**src/rtl/rpc2_ctrl_axid_fifo2_if.sv**
```systemverilog
// Bus bundle for the RPC2 AXI ID/tag FIFO: request, data and status signals.
// The FIFO side uses the slave modport and the user side uses the master modport.
interface rpc2_ctrl_axid_fifo2_if #(
    parameter int FIFO_ADDR_BITS  = 4,
    parameter int FIFO_DATA_WIDTH = 16
);
    // Handshake: a write is taken on an edge where wr_en=1 and full=0, and a read where
    // rd_en=1 and empty=0. Other requests are dropped and raise ovf/udf. clr overrides both.
    logic                       clr;
    logic                       wr_en;
    logic [FIFO_DATA_WIDTH-1:0] wr_data;
    logic                       full;
    logic                       pre_full;
    logic                       afull;
    logic                       rd_en;
    logic [FIFO_DATA_WIDTH-1:0] rd_data;
    logic                       empty;
    logic                       aempty;
    logic [FIFO_ADDR_BITS:0]    level;
    logic                       ovf;
    logic                       udf;
    logic                       err_clr;

    modport master (
        output clr, wr_en, wr_data, rd_en, err_clr,
        input  full, pre_full, afull, rd_data, empty, aempty, level, ovf, udf
    );

    modport slave (
        input  clr, wr_en, wr_data, rd_en, err_clr,
        output full, pre_full, afull, rd_data, empty, aempty, level, ovf, udf
    );
endinterface

```
**src/rtl/rpc2_ctrl_axid_fifo2.sv**
```systemverilog
// RPC2 AXI ID/tag FIFO with occupancy, almost flags, sticky errors and flush.
// Define RPC2_AXID_FIFO_FWFT_EN to add a first-word-fall-through output stage.
module rpc2_ctrl_axid_fifo2 #(
    parameter int FIFO_ADDR_BITS  = 4,
    parameter int FIFO_DATA_WIDTH = 16,
    parameter int AFULL_THRESH    = (1 << FIFO_ADDR_BITS) - 2,
    parameter int AEMPTY_THRESH   = 1
) (
    input logic                   clk,
    input logic                   rst,
    rpc2_ctrl_axid_fifo2_if.slave bus
);
    localparam int AW    = FIFO_ADDR_BITS;
    localparam int DW    = FIFO_DATA_WIDTH;
    localparam int DEPTH = 1 << AW;
    localparam logic [AW+1:0] DEPTH_W  = (AW+2)'(DEPTH);
    localparam logic [AW:0]   DEPTH_P  = (AW+1)'(DEPTH);
    localparam logic [AW:0]   DEPTH_M1 = (AW+1)'(DEPTH - 1);
    localparam logic [AW+1:0] AFULL_W  = (AW+2)'(AFULL_THRESH);
    localparam logic [AW+1:0] AEMPTY_W = (AW+2)'(AEMPTY_THRESH);

    logic [DW-1:0] r_mem [DEPTH];
    logic [AW:0]   r_wr_ptr;
    logic [AW:0]   r_rd_ptr;
    logic [AW:0]   r_level;
    logic [DW-1:0] r_rd_data;
    logic          r_full;
    logic          r_afull;
    logic          r_empty;
    logic          r_aempty;
    logic          r_ovf;
    logic          r_udf;

    logic [AW:0]   w_occ;
    logic          w_wr_acc;
    logic          w_rd_acc;
    logic          w_mem_pop;
    logic          w_nxt_empty;
    logic [AW+1:0] w_nxt_occ;
    logic [AW+1:0] w_nxt_level;

    assign w_occ    = r_wr_ptr - r_rd_ptr;
    assign w_wr_acc = bus.wr_en & ~r_full;
    assign w_rd_acc = bus.rd_en & ~r_empty;

`ifdef RPC2_AXID_FIFO_FWFT_EN
    logic r_valid;
    logic w_nxt_valid;

    // The stage refills from memory whenever it is vacant or being popped.
    assign w_mem_pop   = (~r_valid | w_rd_acc) & (w_occ != '0);
    assign w_nxt_valid = w_mem_pop | (r_valid & ~w_rd_acc);
    assign w_nxt_empty = ~w_nxt_valid;
    assign w_nxt_level = w_nxt_occ + {{(AW+1){1'b0}}, w_nxt_valid};

    always_ff @(posedge clk or posedge rst) begin
        if (rst) begin
            r_valid <= 1'b0;
        end else if (bus.clr) begin
            r_valid <= 1'b0;
        end else begin
            r_valid <= w_nxt_valid;
        end
    end
`else
    assign w_mem_pop   = w_rd_acc;
    assign w_nxt_empty = (w_nxt_occ == '0);
    assign w_nxt_level = w_nxt_occ;
`endif

    assign w_nxt_occ = {1'b0, w_occ} + {{(AW+1){1'b0}}, w_wr_acc}
                                     - {{(AW+1){1'b0}}, w_mem_pop};

    always_ff @(posedge clk) begin
        if (w_wr_acc && !bus.clr) begin
            r_mem[r_wr_ptr[AW-1:0]] <= bus.wr_data;
        end
    end

    always_ff @(posedge clk or posedge rst) begin
        if (rst) begin
            r_rd_data <= '0;
        end else if (!bus.clr && w_mem_pop) begin
            r_rd_data <= r_mem[r_rd_ptr[AW-1:0]];
        end
    end

    always_ff @(posedge clk or posedge rst) begin
        if (rst) begin
            r_wr_ptr <= '0;
            r_rd_ptr <= '0;
            r_level  <= '0;
            r_full   <= 1'b0;
            r_afull  <= 1'b0;
            r_empty  <= 1'b1;
            r_aempty <= 1'b1;
        end else if (bus.clr) begin
            r_wr_ptr <= '0;
            r_rd_ptr <= '0;
            r_level  <= '0;
            r_full   <= 1'b0;
            r_afull  <= 1'b0;
            r_empty  <= 1'b1;
            r_aempty <= 1'b1;
        end else begin
            r_wr_ptr <= r_wr_ptr + {{AW{1'b0}}, w_wr_acc};
            r_rd_ptr <= r_rd_ptr + {{AW{1'b0}}, w_mem_pop};
            r_level  <= w_nxt_level[AW:0];
            r_full   <= (w_nxt_occ == DEPTH_W);
            r_afull  <= (w_nxt_occ >= AFULL_W);
            r_empty  <= w_nxt_empty;
            r_aempty <= (w_nxt_level <= AEMPTY_W);
        end
    end

    // A fresh error in the same cycle as err_clr stays set.
    always_ff @(posedge clk or posedge rst) begin
        if (rst) begin
            r_ovf <= 1'b0;
            r_udf <= 1'b0;
        end else begin
            r_ovf <= (bus.wr_en & r_full & ~bus.clr) | (r_ovf & ~bus.err_clr);
            r_udf <= (bus.rd_en & r_empty & ~bus.clr) | (r_udf & ~bus.err_clr);
        end
    end

    assign bus.pre_full = ((w_occ == DEPTH_P) & ~bus.rd_en)
                        | ((w_occ == DEPTH_M1) & bus.wr_en & ~bus.rd_en);
    assign bus.full     = r_full;
    assign bus.afull    = r_afull;
    assign bus.empty    = r_empty;
    assign bus.aempty   = r_aempty;
    assign bus.level    = r_level;
    assign bus.rd_data  = r_rd_data;
    assign bus.ovf      = r_ovf;
    assign bus.udf      = r_udf;
endmodule

```
**src/flat_wrapper.sv**
```systemverilog
// flat-port wrapper written by rule: the top's interface ports become plain ports
module rpc2_ctrl_axid_fifo2_flat 
#(
    parameter int FIFO_ADDR_BITS  = 4,
    parameter int FIFO_DATA_WIDTH = 16,
    parameter int AFULL_THRESH    = (1 << FIFO_ADDR_BITS) - 2,
    parameter int AEMPTY_THRESH   = 1
)
  (clk, rst, bus_clr, bus_wr_en, bus_wr_data, bus_rd_en, bus_err_clr, bus_full, bus_pre_full, bus_afull, bus_rd_data, bus_empty, bus_aempty, bus_level, bus_ovf, bus_udf);
  rpc2_ctrl_axid_fifo2_if #(.FIFO_ADDR_BITS(FIFO_ADDR_BITS), .FIFO_DATA_WIDTH(FIFO_DATA_WIDTH)) bus_i ();
  input logic clk;
  input logic rst;
  input wire logic [$bits(bus_i.clr)-1:0] bus_clr;
  input wire logic [$bits(bus_i.wr_en)-1:0] bus_wr_en;
  input wire logic [$bits(bus_i.wr_data)-1:0] bus_wr_data;
  input wire logic [$bits(bus_i.rd_en)-1:0] bus_rd_en;
  input wire logic [$bits(bus_i.err_clr)-1:0] bus_err_clr;
  output wire logic [$bits(bus_i.full)-1:0] bus_full;
  output wire logic [$bits(bus_i.pre_full)-1:0] bus_pre_full;
  output wire logic [$bits(bus_i.afull)-1:0] bus_afull;
  output wire logic [$bits(bus_i.rd_data)-1:0] bus_rd_data;
  output wire logic [$bits(bus_i.empty)-1:0] bus_empty;
  output wire logic [$bits(bus_i.aempty)-1:0] bus_aempty;
  output wire logic [$bits(bus_i.level)-1:0] bus_level;
  output wire logic [$bits(bus_i.ovf)-1:0] bus_ovf;
  output wire logic [$bits(bus_i.udf)-1:0] bus_udf;
  assign bus_i.clr = bus_clr;
  assign bus_i.wr_en = bus_wr_en;
  assign bus_i.wr_data = bus_wr_data;
  assign bus_i.rd_en = bus_rd_en;
  assign bus_i.err_clr = bus_err_clr;
  assign bus_full = bus_i.full;
  assign bus_pre_full = bus_i.pre_full;
  assign bus_afull = bus_i.afull;
  assign bus_rd_data = bus_i.rd_data;
  assign bus_empty = bus_i.empty;
  assign bus_aempty = bus_i.aempty;
  assign bus_level = bus_i.level;
  assign bus_ovf = bus_i.ovf;
  assign bus_udf = bus_i.udf;
  rpc2_ctrl_axid_fifo2 #(.FIFO_ADDR_BITS(FIFO_ADDR_BITS), .FIFO_DATA_WIDTH(FIFO_DATA_WIDTH), .AFULL_THRESH(AFULL_THRESH), .AEMPTY_THRESH(AEMPTY_THRESH)) u_core (.clk(clk), .rst(rst), .bus(bus_i));
endmodule
```
**config.mk**
```make
export PLATFORM = asap7
export DESIGN_NAME = rpc2_ctrl_axid_fifo2_flat
export DESIGN_NICKNAME = d
export VERILOG_FILES = /design/src/rtl/rpc2_ctrl_axid_fifo2_if.sv /design/src/rtl/rpc2_ctrl_axid_fifo2.sv /design/src/flat_wrapper.sv
export SDC_FILE = /design/constraint.sdc
export NUM_CORES = 1
export LEC_CHECK = 0
export BUFFER_PORTS_ARGS = -buffer_cell BUFx2_ASAP7_75t_R
export CORE_MARGIN = 1
export CORE_UTILIZATION = 55
export CORNER = WC
export DETAILED_ROUTE_END_ITERATION = 10
export MAX_ROUTING_LAYER = M5
export PLACE_DENSITY = 0.74
export SYNTH_ARGS = -nofsm -noshare
export SYNTH_HDL_FRONTEND = slang
export SYNTH_SLANG_ARGS = --single-unit
```
**constraint.sdc**
```tcl
# times in ps, capacitances in fF
create_clock -name clk -period 2370 [get_ports clk]
set_input_delay 474 -clock clk [delete_from_list [all_inputs] [get_ports clk]]
set_output_delay 474 -clock clk [all_outputs]
set_load 1 [all_outputs]
```
==> metrics, run 1 <==
first-pass GRT wire length 6.246 mm; Yosys cell types 40; Setup Skew 11.47 ps; Worst EP required 1896 ps; highest clock rate 723.7 MHz; #FFs+latches synth 293; area grow syn2layout 3.295%; Max VDD drop 0.0005168 V; status finished, final reports clean; Routed Antenna Nets 0; Worst Max-Slew Pin Slew 274.9 ps; WHS Path Cells 2; cts hold-fix bufs 0; Syn Area/Cell 0.1282 um^2; combinational share of power 31.9%; CTS tree built; total number of vias 13440; Via density 7.554; Total Wirelength 4.008 mm; Final Hold Viols 0; Crit. End Element output pin; # H-tree levels 2; Core ar. 369.6 um^2; Slew Viols, Final 0; drt drc 0; minimum clock period 1382 ps; Relative slew margins 14.08%; final critical-path share of the clock period 58.30%; fin nets 1639; r2r worst-path depth 9; Overall Power 0.0003656 W; row count 71; final setup vio count 0; WL per Instance 2.253 um; yosys warns 1; Clock transition at path regs 22 ps; clock group share of total power 24.1%; DPL Wire Length 2.336 mm; CTS Root Cell BUFx4; sequential share of power 44.0%; P_sw 0.00009985 W; number of global-route vias before repair 12040; largest net degree at the start of global routing 95; commonest non-fill, non-tap cell in the layout DFFHQNx1; crit path launch type flop; Die X 21.34 um; RSZ-0062 raised after global routing no; die area 455.5 um^2; Setup TNS 0 ps; worst min path class flop to flop; internal power 0.0002632 W; CP arrival 908 ps; Yosys top cell by area DFFHQNx1; leakage 2557 nW; most frequent cells in the layout 256 x DFFHQNx1, 235 x NAND2x1, 166 x INVx1; Cells after Synth 1605; critical path class flop to output pin; total I/O pin count 50; Port Buffers 49; Num Clock Sinks 293; GR Overflow Total 0; Power Dens Cells 1720 mW/mm^2; post-cts gate resize count 0; share of the synthesized area in the top cell type 36.28%; sw frac 27.31%; synth top area cells DFFHQNx1 36%, NAND2x1 10%, OA211x2 7.3%; die height 21.34 um; Pre-Repair DR Iteration Count 4; Post-Syn Area 205.8 um^2; ANT cells 0; Starting Density 55.68%; CTS Buffer Depth 3; Finished Cell Area 212.6 um^2; Post-CTS Setup Bufs 0; share of post-route cells with drive strength above 1 27.43%; sequential share of the synthesized area 43.09%; CTS buffer count 38; Tot GR Track Use 13.74%; Max-Cap Viols 0; Clock Latency Late Sink 140 ps; final RePlAce weighted congestion 0.6068; area post-placement 204.2 um^2; hold slack 97.56 ps; most used flip-flop cell after synthesis DFFHQNx1; crit path max fanout 66; asr flop ratio synth 12.63%; drt initial violations 298
==> kinds of logic after synthesis <==
group,share of synthesized area (%)
buffers and inverters,9.742
other,0.02126
AND/OR/NAND/NOR,22.96
AO/OA/AOI/OAI,22.23
flip-flops,43.09
adder cells (fa/ha/maj),0.3613
XOR/XNOR,1.587
==> per-layer routing <==
| metal | wire length, um | global-route usage (%) | vias to the layer above | part of all wire, % |
|---|---|---|---|---|
| M7 | 0 | - | - | 0 |
| M6 | 0 | - | 0 | 0 |
| M5 | 116 | 2.300 | 0 | 2.9 |
| M4 | 333 | 1.919 | 82 | 8.3 |
| M3 | 1875 | 21.01 | 679 | 47 |
| M2 | 1682 | 26.20 | 7412 | 42 |
| M1 | - | - | 5266 | - |
==> final cells by class <==
cell class,count,area (um^2)
repair buffers,68,5.205
multi-input cells,1006,97.02
tie cells,37,1.618
inverters,170,7.567
clock buffers,59,8.077
fillers,1858,157.0
flip-flops and latches,293,88.68
well taps,142,4.141
clock inverters,4,0.2624
==> power by group through the flow <==
stage / registers [W] / logic (W) / clock network [W]
detailed placement: 0.000164 / 0.000116 / 0
CTS: 0.000161 / 0.000117 / 0.0000889
global route: 0.000162 / 0.000123 / 0.0000931
global placement: 0.000164 / 0.000115 / 0
finish: 0.000161 / 0.000117 / 0.0000882
floorplan: 0.000163 / 0.000105 / 0
==> worst paths after layout <==
path,from,end,slack [ps]
max in group asynchronous,rst,u_core.bus.empty,1863
hold / removal,u_core.r_mem[2][13],u_core.r_mem[2][13],98
setup reg to reg,u_core.r_rd_ptr[0],u_core.bus.full,1476
hold reg to reg,u_core.r_mem[2][13],u_core.r_mem[2][13],98
setup / recovery,u_core.r_rd_ptr[0],bus_pre_full,988
min in group asynchronous,rst,u_core.bus.rd_data[10],398
==> sequential cells by signal (all words and copies together) (netlist names) <==
register	flops
u_core.bus.ovf	1
u_core.r_rd_ptr	5
u_core.r_mem	256
u_core.bus.aempty	1
u_core.bus.full	1
u_core.bus.level	5
u_core.bus.empty	1
u_core.bus.udf	1
u_core.r_wr_ptr	5
u_core.bus.rd_data	16
u_core.bus.afull	1
==> per-stage QoR <==
| step | setup WS [ps] | cells | utilization (%) |
|---|---|---|---|
| final | 988.2 | 1779 | 57.52 |
| after global routing | 942.4 | 1779 | 57.52 |
| after CTS | 986.5 | 1779 | 57.52 |
| after detailed placement | 1138 | 1716 | 55.26 |
| after global placement | 1148 | 1716 | 55.26 |
| after floorplan | 1295 | 1641 | - |
==> Yosys cell counts, types with 8 or more instances <==
library cell  instances
NAND2x1             235
AND3x1               61
OA21x2              146
BUFx2                84
DFFHQNx1            256
INVx1               166
AO21x1              163
BUFx12f               8
XNOR2x2              12
OR3x1                85
OA211x2             129
BUFx3                31
DFFASRHQNx1          37
AND2x2               13
NOR2x1              118
==> worst max-delay path, stage by stage, from the launching register on <==
cell,delay [ps]
DFFASRHQNx1,115
INVx3,117
NAND2x1,58
MAJx2,55
AO21x1,38
OAI21x1,19
FAx1,217
OR5x1,97
AOI21x1,20
BUFx2,30
No activity file was read; power rests on OpenSTA's default activity.
==> run 2, diff against run 1 <==
clock period = 1380 ps   (was 2370 ps; I/O delays follow)
==> metrics, run 2 (synthesized netlist as in run 1, its figures left out) <==
die area 455.5 um^2 (unchanged); FF-to-FF setup slack 543 ps (was 1476 ps); CTS buffer count 37 (was 38); Slew Viols, Final 0 (unchanged); final critical-path share of the clock period 82.48%; Worst Max-Slew Pin Slew 286.0 ps (was 274.9 ps); Clock transition at path regs 23 ps (was 22 ps); die height 21.34 um (unchanged); WL per Instance 2.266 um (was 2.253 um); commonest non-fill, non-tap cell in the layout DFFHQNx1 (unchanged); Power Dens Cells 2936 mW/mm^2 (was 1720 mW/mm^2); post-cts gate resize count 0 (unchanged); Tot GR Track Use 13.74% (about the same); Die X 21.34 um (unchanged); max reg flops 256 (unchanged); worst min path class flop to flop (unchanged); hold endpoint u_core.r_mem[2][15] (was u_core.r_mem[2][13]); largest net degree at the start of global routing 83 (was 95); CTS tree built (unchanged); Via density 7.584 (was 7.554); Slowest-stage cell, CP FAx1 (unchanged); minimum clock period 1138 ps; Final Hold Viols 0 (unchanged); DPL Wire Length 2.357 mm (was 2.336 mm); M3 routed WL 1.871 mm (was 1.875 mm); # H-tree levels 2 (unchanged); ANT cells 0 (unchanged); Routed Antenna Nets 0 (unchanged); WHS Path Cells 2 (unchanged); cells along the critical path BUFx2, INVx2, FAx1, OR5x1, AOI21x1, BUFx2 (was INVx3, NAND2x1, MAJx2, AO21x1, OAI21x1, FAx1, OR5x1, AOI21x1, BUFx2); Setup Skew 11.35 ps (was 11.47 ps); cts hold-fix bufs 0 (unchanged); final RePlAce weighted congestion 0.6082 (was 0.6068); status finished, final reports clean (unchanged); drt initial violations 292 (was 298); Post-CTS Setup Bufs 0 (unchanged); number of global-route vias before repair 11960 (was 12040); CP arrival 862 ps (was 908 ps); Critical R2R Launch u_core.r_rd_ptr[1] (was u_core.r_rd_ptr[0]); first-pass GRT wire length 6.212 mm (was 6.246 mm); CTS Root Cell BUFx4 (unchanged); row count 71 (unchanged); Worst EP required 1104 ps (was 1896 ps); highest clock rate 878.6 MHz; Core ar. 369.6 um^2 (unchanged); total number of vias 13510 (was 13440); Starting Density 55.68% (unchanged); r2r worst-path depth 8 (was 9); leakage 2557 nW (about the same); GR Overflow Total 0 (unchanged); most frequent cells in the layout 256 x DFFHQNx1, 235 x NAND2x1, 164 x INVx1 (was 256 x DFFHQNx1, 235 x NAND2x1, 166 x INVx1); Max-Cap Viols 0 (unchanged); Crit. End Element output pin (unchanged); Finished Cell Area 212.6 um^2 (about the same); M4 wire len 408 um (was 333 um); Total Wirelength 4.036 mm (was 4.008 mm); Relative slew margins 10.62% (was 14.08%); Setup TNS 0 ps (unchanged); Final Non-Filler Cells 1781 (was 1779); Placed Instances 1719 (was 1716); Critical Path Max Stage Delay 235 ps (was 217 ps); crit path launch type flop (unchanged); Pre-Repair DR Iteration Count 4 (unchanged); RSZ-0062 raised after global routing no (unchanged); final setup vio count 0 (unchanged); fin nets 1641 (was 1639); critical path class flop to output pin (unchanged); crit path max fanout 35 (was 66); hold path start u_core.r_mem[2][15] (was u_core.r_mem[2][13]); share of post-route cells with drive strength above 1 27.64% (was 27.43%); CTS Buffer Depth 3 (unchanged); Port Buffers 49 (unchanged); RR Endpoint u_core.bus.full (unchanged); area post-placement 204.4 um^2 (was 204.2 um^2); Max VDD drop 0.0009397 V (was 0.0005168 V); Overall Power 0.0006242 W (was 0.0003656 W); cell mode on critical path BUFx2; DRT M2 WL 1.640 mm (was 1.682 mm); area grow syn2layout 3.330% (was 3.295%); total I/O pin count 50 (unchanged); drt drc 0 (unchanged); Num Clock Sinks 293 (unchanged); Clock Latency Late Sink 140 ps (about the same)
-- run 2: how the worst max path moves through the flow --
| stage | from | end | slack, ps |
|---|---|---|---|
| CTS | u_core.r_rd_ptr[3] | bus_pre_full | 260 |
| global placement | u_core.r_rd_ptr[3] | bus_pre_full | 422 |
| floorplan | u_core.r_rd_ptr[0] | bus_pre_full | 503 |
| finish | u_core.r_rd_ptr[3] | bus_pre_full | 242 |
| detailed placement | u_core.r_rd_ptr[3] | bus_pre_full | 412 |
| global route | u_core.r_rd_ptr[3] | bus_pre_full | 218 |
-- run 2: worst max-delay path, delay by kind of cell (launching register included) --
| family | cells | cell delay [ps] |
|---|---|---|
| DFF | 1 | 80 |
| adders and majority gates | 1 | 235 |
| buffers and inverters | 3 | 275 |
| and+or+nand+nor | 1 | 96 |
| AOI/OAI and AO/OA | 1 | 19 |
-- run 2: metrics by stage --
stage,hold slack (ps),setup WS [ps],util [%]
finish,96.97,241.8,57.54
CTS,97.49,260.3,57.54
global placement,96.43,422.2,55.31
floorplan,94.63,502.8,-
global route,100.1,218.3,57.54
detailed placement,96.53,412.0,55.31
-- run 2: final cells by class --
class	instances	area (um^2)
multi-input cells	1006	97.02
clock buffers	60	8.092
repair buffers	71	5.380
well taps	142	4.141
fillers	1868	156.9
flip-flops and latches	293	88.68
inverters	170	7.567
clock inverters	2	0.1458
tie cells	37	1.618
-- run 2: per-layer routing --
layer	up-vias	part of all wire, %	track usage (%)
M7	-	0	-
M6	0	0	-
M5	0	2.9	2.327
M4	82	10	2.533
M3	720	46	20.66
M2	7433	41	26.01
M1	5272	-	-
-- run 2: report_power, final --
part	switching, W	total, W	internal [W]
clock	0.0000666	0.000150	0.0000832
combinational	0.0000839	0.000199	0.000114
sequential	0.0000202	0.000275	0.000254
==> run 3, diff against run 2 <==
PLACE_DENSITY = 0.77   (was 0.74)
clock period = 1005 ps   (was 1380 ps; I/O delays follow)
==> metrics, run 3 (synthesized netlist as in run 1, its figures left out) <==
CP arrival 771 ps (was 862 ps); Final Non-Filler Cells 1783 (was 1781); DPL Wire Length 2.469 mm (was 2.357 mm); final critical-path share of the clock period 96.68%; hold path start u_core.r_mem[11][0] (was u_core.r_mem[2][15]); FF-to-FF setup slack 205 ps (was 543 ps); total number of vias 13610 (was 13510); area of the multi-input gates 97.02 um^2 (unchanged); area grow syn2layout 3.897% (was 3.330%); CTS Root Cell BUFx4 (unchanged); final RePlAce weighted congestion 0.6196 (was 0.6082); Crit. End Element output pin (unchanged); die height 21.34 um (unchanged); Clock transition at path regs 23 ps (about the same); # H-tree levels 2 (unchanged); Num Clock Sinks 293 (unchanged); Relative slew margins 15.64% (was 10.62%); status finished, final reports clean (unchanged); Die X 21.34 um (unchanged); Seq. cell area 88.68 um^2 (unchanged); highest clock rate 1029 MHz; RR Endpoint u_core.bus.full (unchanged); post-cts gate resize count 0 (unchanged); fin nets 1641 (unchanged); r2r worst-path depth 8 (unchanged); Core ar. 369.6 um^2 (unchanged); WL per Instance 2.225 um (was 2.266 um); first-pass GRT wire length 6.211 mm (was 6.212 mm); fillers 1828 (was 1868); crit path max fanout 11 (was 35); commonest non-fill, non-tap cell in the layout DFFHQNx1 (unchanged); Power Dens Cells 4123 mW/mm^2 (was 2936 mW/mm^2); share of post-route cells with drive strength above 1 27.67% (was 27.64%); leakage 2586 nW (was 2557 nW); Worst EP required 804 ps (was 1104 ps); Routed Antenna Nets 0 (unchanged); cells along the critical path NAND2x1, FAx1, INVx1, AND2x2, AND4x1, NAND2x1, AOI21x1, BUFx2 (was BUFx2, INVx2, FAx1, OR5x1, AOI21x1, BUFx2); Slowest-stage cell, CP FAx1 (unchanged); drt initial violations 302 (was 292); row count 71 (unchanged); crit path launch type flop (unchanged); Slew Viols, Final 0 (unchanged); Critical R2R Launch u_core.r_wr_ptr[0] (was u_core.r_rd_ptr[1]); CTS buffer count 37 (unchanged); max reg flops 256 (unchanged); worst min path class flop to flop (unchanged); Worst Max-Slew Pin Slew 269.9 ps (was 286.0 ps); die area 455.5 um^2 (unchanged); Placed Instances 1719 (unchanged); total I/O pin count 50 (unchanged); Setup TNS 0 ps (unchanged); RSZ-0062 raised after global routing no (unchanged); GR Overflow Total 0 (unchanged); CTS tree built (unchanged); Max VDD drop 0.001430 V (was 0.0009397 V); number of global-route vias before repair 12000 (was 11960); WHS Path Cells 2 (unchanged); drt drc 0 (unchanged); critical path class flop to output pin (unchanged); Pre-Repair DR Iteration Count 4 (unchanged); hold endpoint u_core.r_mem[11][0] (was u_core.r_mem[2][15]); Final Hold Viols 0 (unchanged); Max-Cap Viols 0 (unchanged); cell mode on critical path NAND2x1 (was BUFx2); Critical Path Max Stage Delay 214 ps (was 235 ps); Clock Latency Late Sink 141 ps (was 140 ps); ANT cells 0 (unchanged); Tot GR Track Use 13.60% (was 13.74%); minimum clock period 971.6 ps; final setup vio count 0 (unchanged); Via density 7.634 (was 7.584); Port Buffers 49 (unchanged); Setup Skew 13.02 ps (was 11.35 ps); Starting Density 55.68% (unchanged); largest net degree at the start of global routing 86 (was 83); most frequent cells in the layout 256 x DFFHQNx1, 235 x NAND2x1, 165 x INVx1 (was 256 x DFFHQNx1, 235 x NAND2x1, 164 x INVx1); Total Wirelength 3.967 mm (was 4.036 mm); CTS Buffer Depth 3 (unchanged)
-- run 3: metrics by stage --
step	hold slack (ps)	instance area (um^2)	util, %	setup slack (ps)	total power (W)
floorplan	94.63	207.4	-	202.8	0.0006283
global placement	96.51	204.4	55.32	192.2	0.0006570
detailed placement	96.62	204.4	55.32	177.5	0.0006602
CTS	96.26	213.8	57.85	29.97	0.0008821
global route	92.22	213.8	57.85	2.338	0.0009076
finish	97.49	213.8	57.85	33.36	0.0008814
-- run 3: area by class of cell --
class                           instances  area share [%]
Tap cell                              142           1.937
Multi-Input combinational cell       1006           45.38
Clock buffer                           62           4.330
Sequential cell                       293           41.48
Tie cell                               37          0.7570
Timing Repair Buffer                   71           2.530
Inverter                              170           3.539
Clock inverter                          2         0.05456
-- run 3: worst max path at each step --
stage | cells after the start | slack (ps) | endpoint | from
2_1_floorplan | 10 | 203 | bus_pre_full | u_core.r_rd_ptr[0]
3_3_place_gp | 8 | 192 | bus_pre_full | u_core.r_wr_ptr[0]
3_5_place_dp | 8 | 178 | bus_pre_full | u_core.r_wr_ptr[0]
4_1_cts | 8 | 30 | bus_pre_full | u_core.r_wr_ptr[0]
5_1_grt | 8 | 2 | bus_pre_full | u_core.r_wr_ptr[0]
6_report | 8 | 33 | bus_pre_full | u_core.r_wr_ptr[0]
-- run 3: critical path: cells and delay by family (launching register included) --
kind	cells	cell delay, ps
fa+ha+maj	1	214
buf+inv	2	77
compound gates	1	18
flops	1	151
simple gates	4	172
-- run 3: metal layers --
metal / wire length (um) / up-vias / GRT usage (%) / part of all wire, %
M1: - / 5275 / - / -
M2: 1589 / 7484 / 25.78 / 40
M3: 1910 / 757 / 21.23 / 48
M4: 378 / 96 / 1.791 / 9.5
M5: 89 / 0 / 1.918 / 2.2
M6: 0 / 0 / - / 0
M7: 0 / - / - / 0
-- run 3: power breakdown --
part	internal, W	total (W)	switching, W
clock	0.000133	0.000228	0.0000951
combinational	0.000157	0.000275	0.000116
sequential	0.000349	0.000378	0.0000285
-- run 3: what timing repair did --
item	CTS	global route
setup buffers	0	0
endpoints found under the setup margin	0	1
hold buffers	0	0
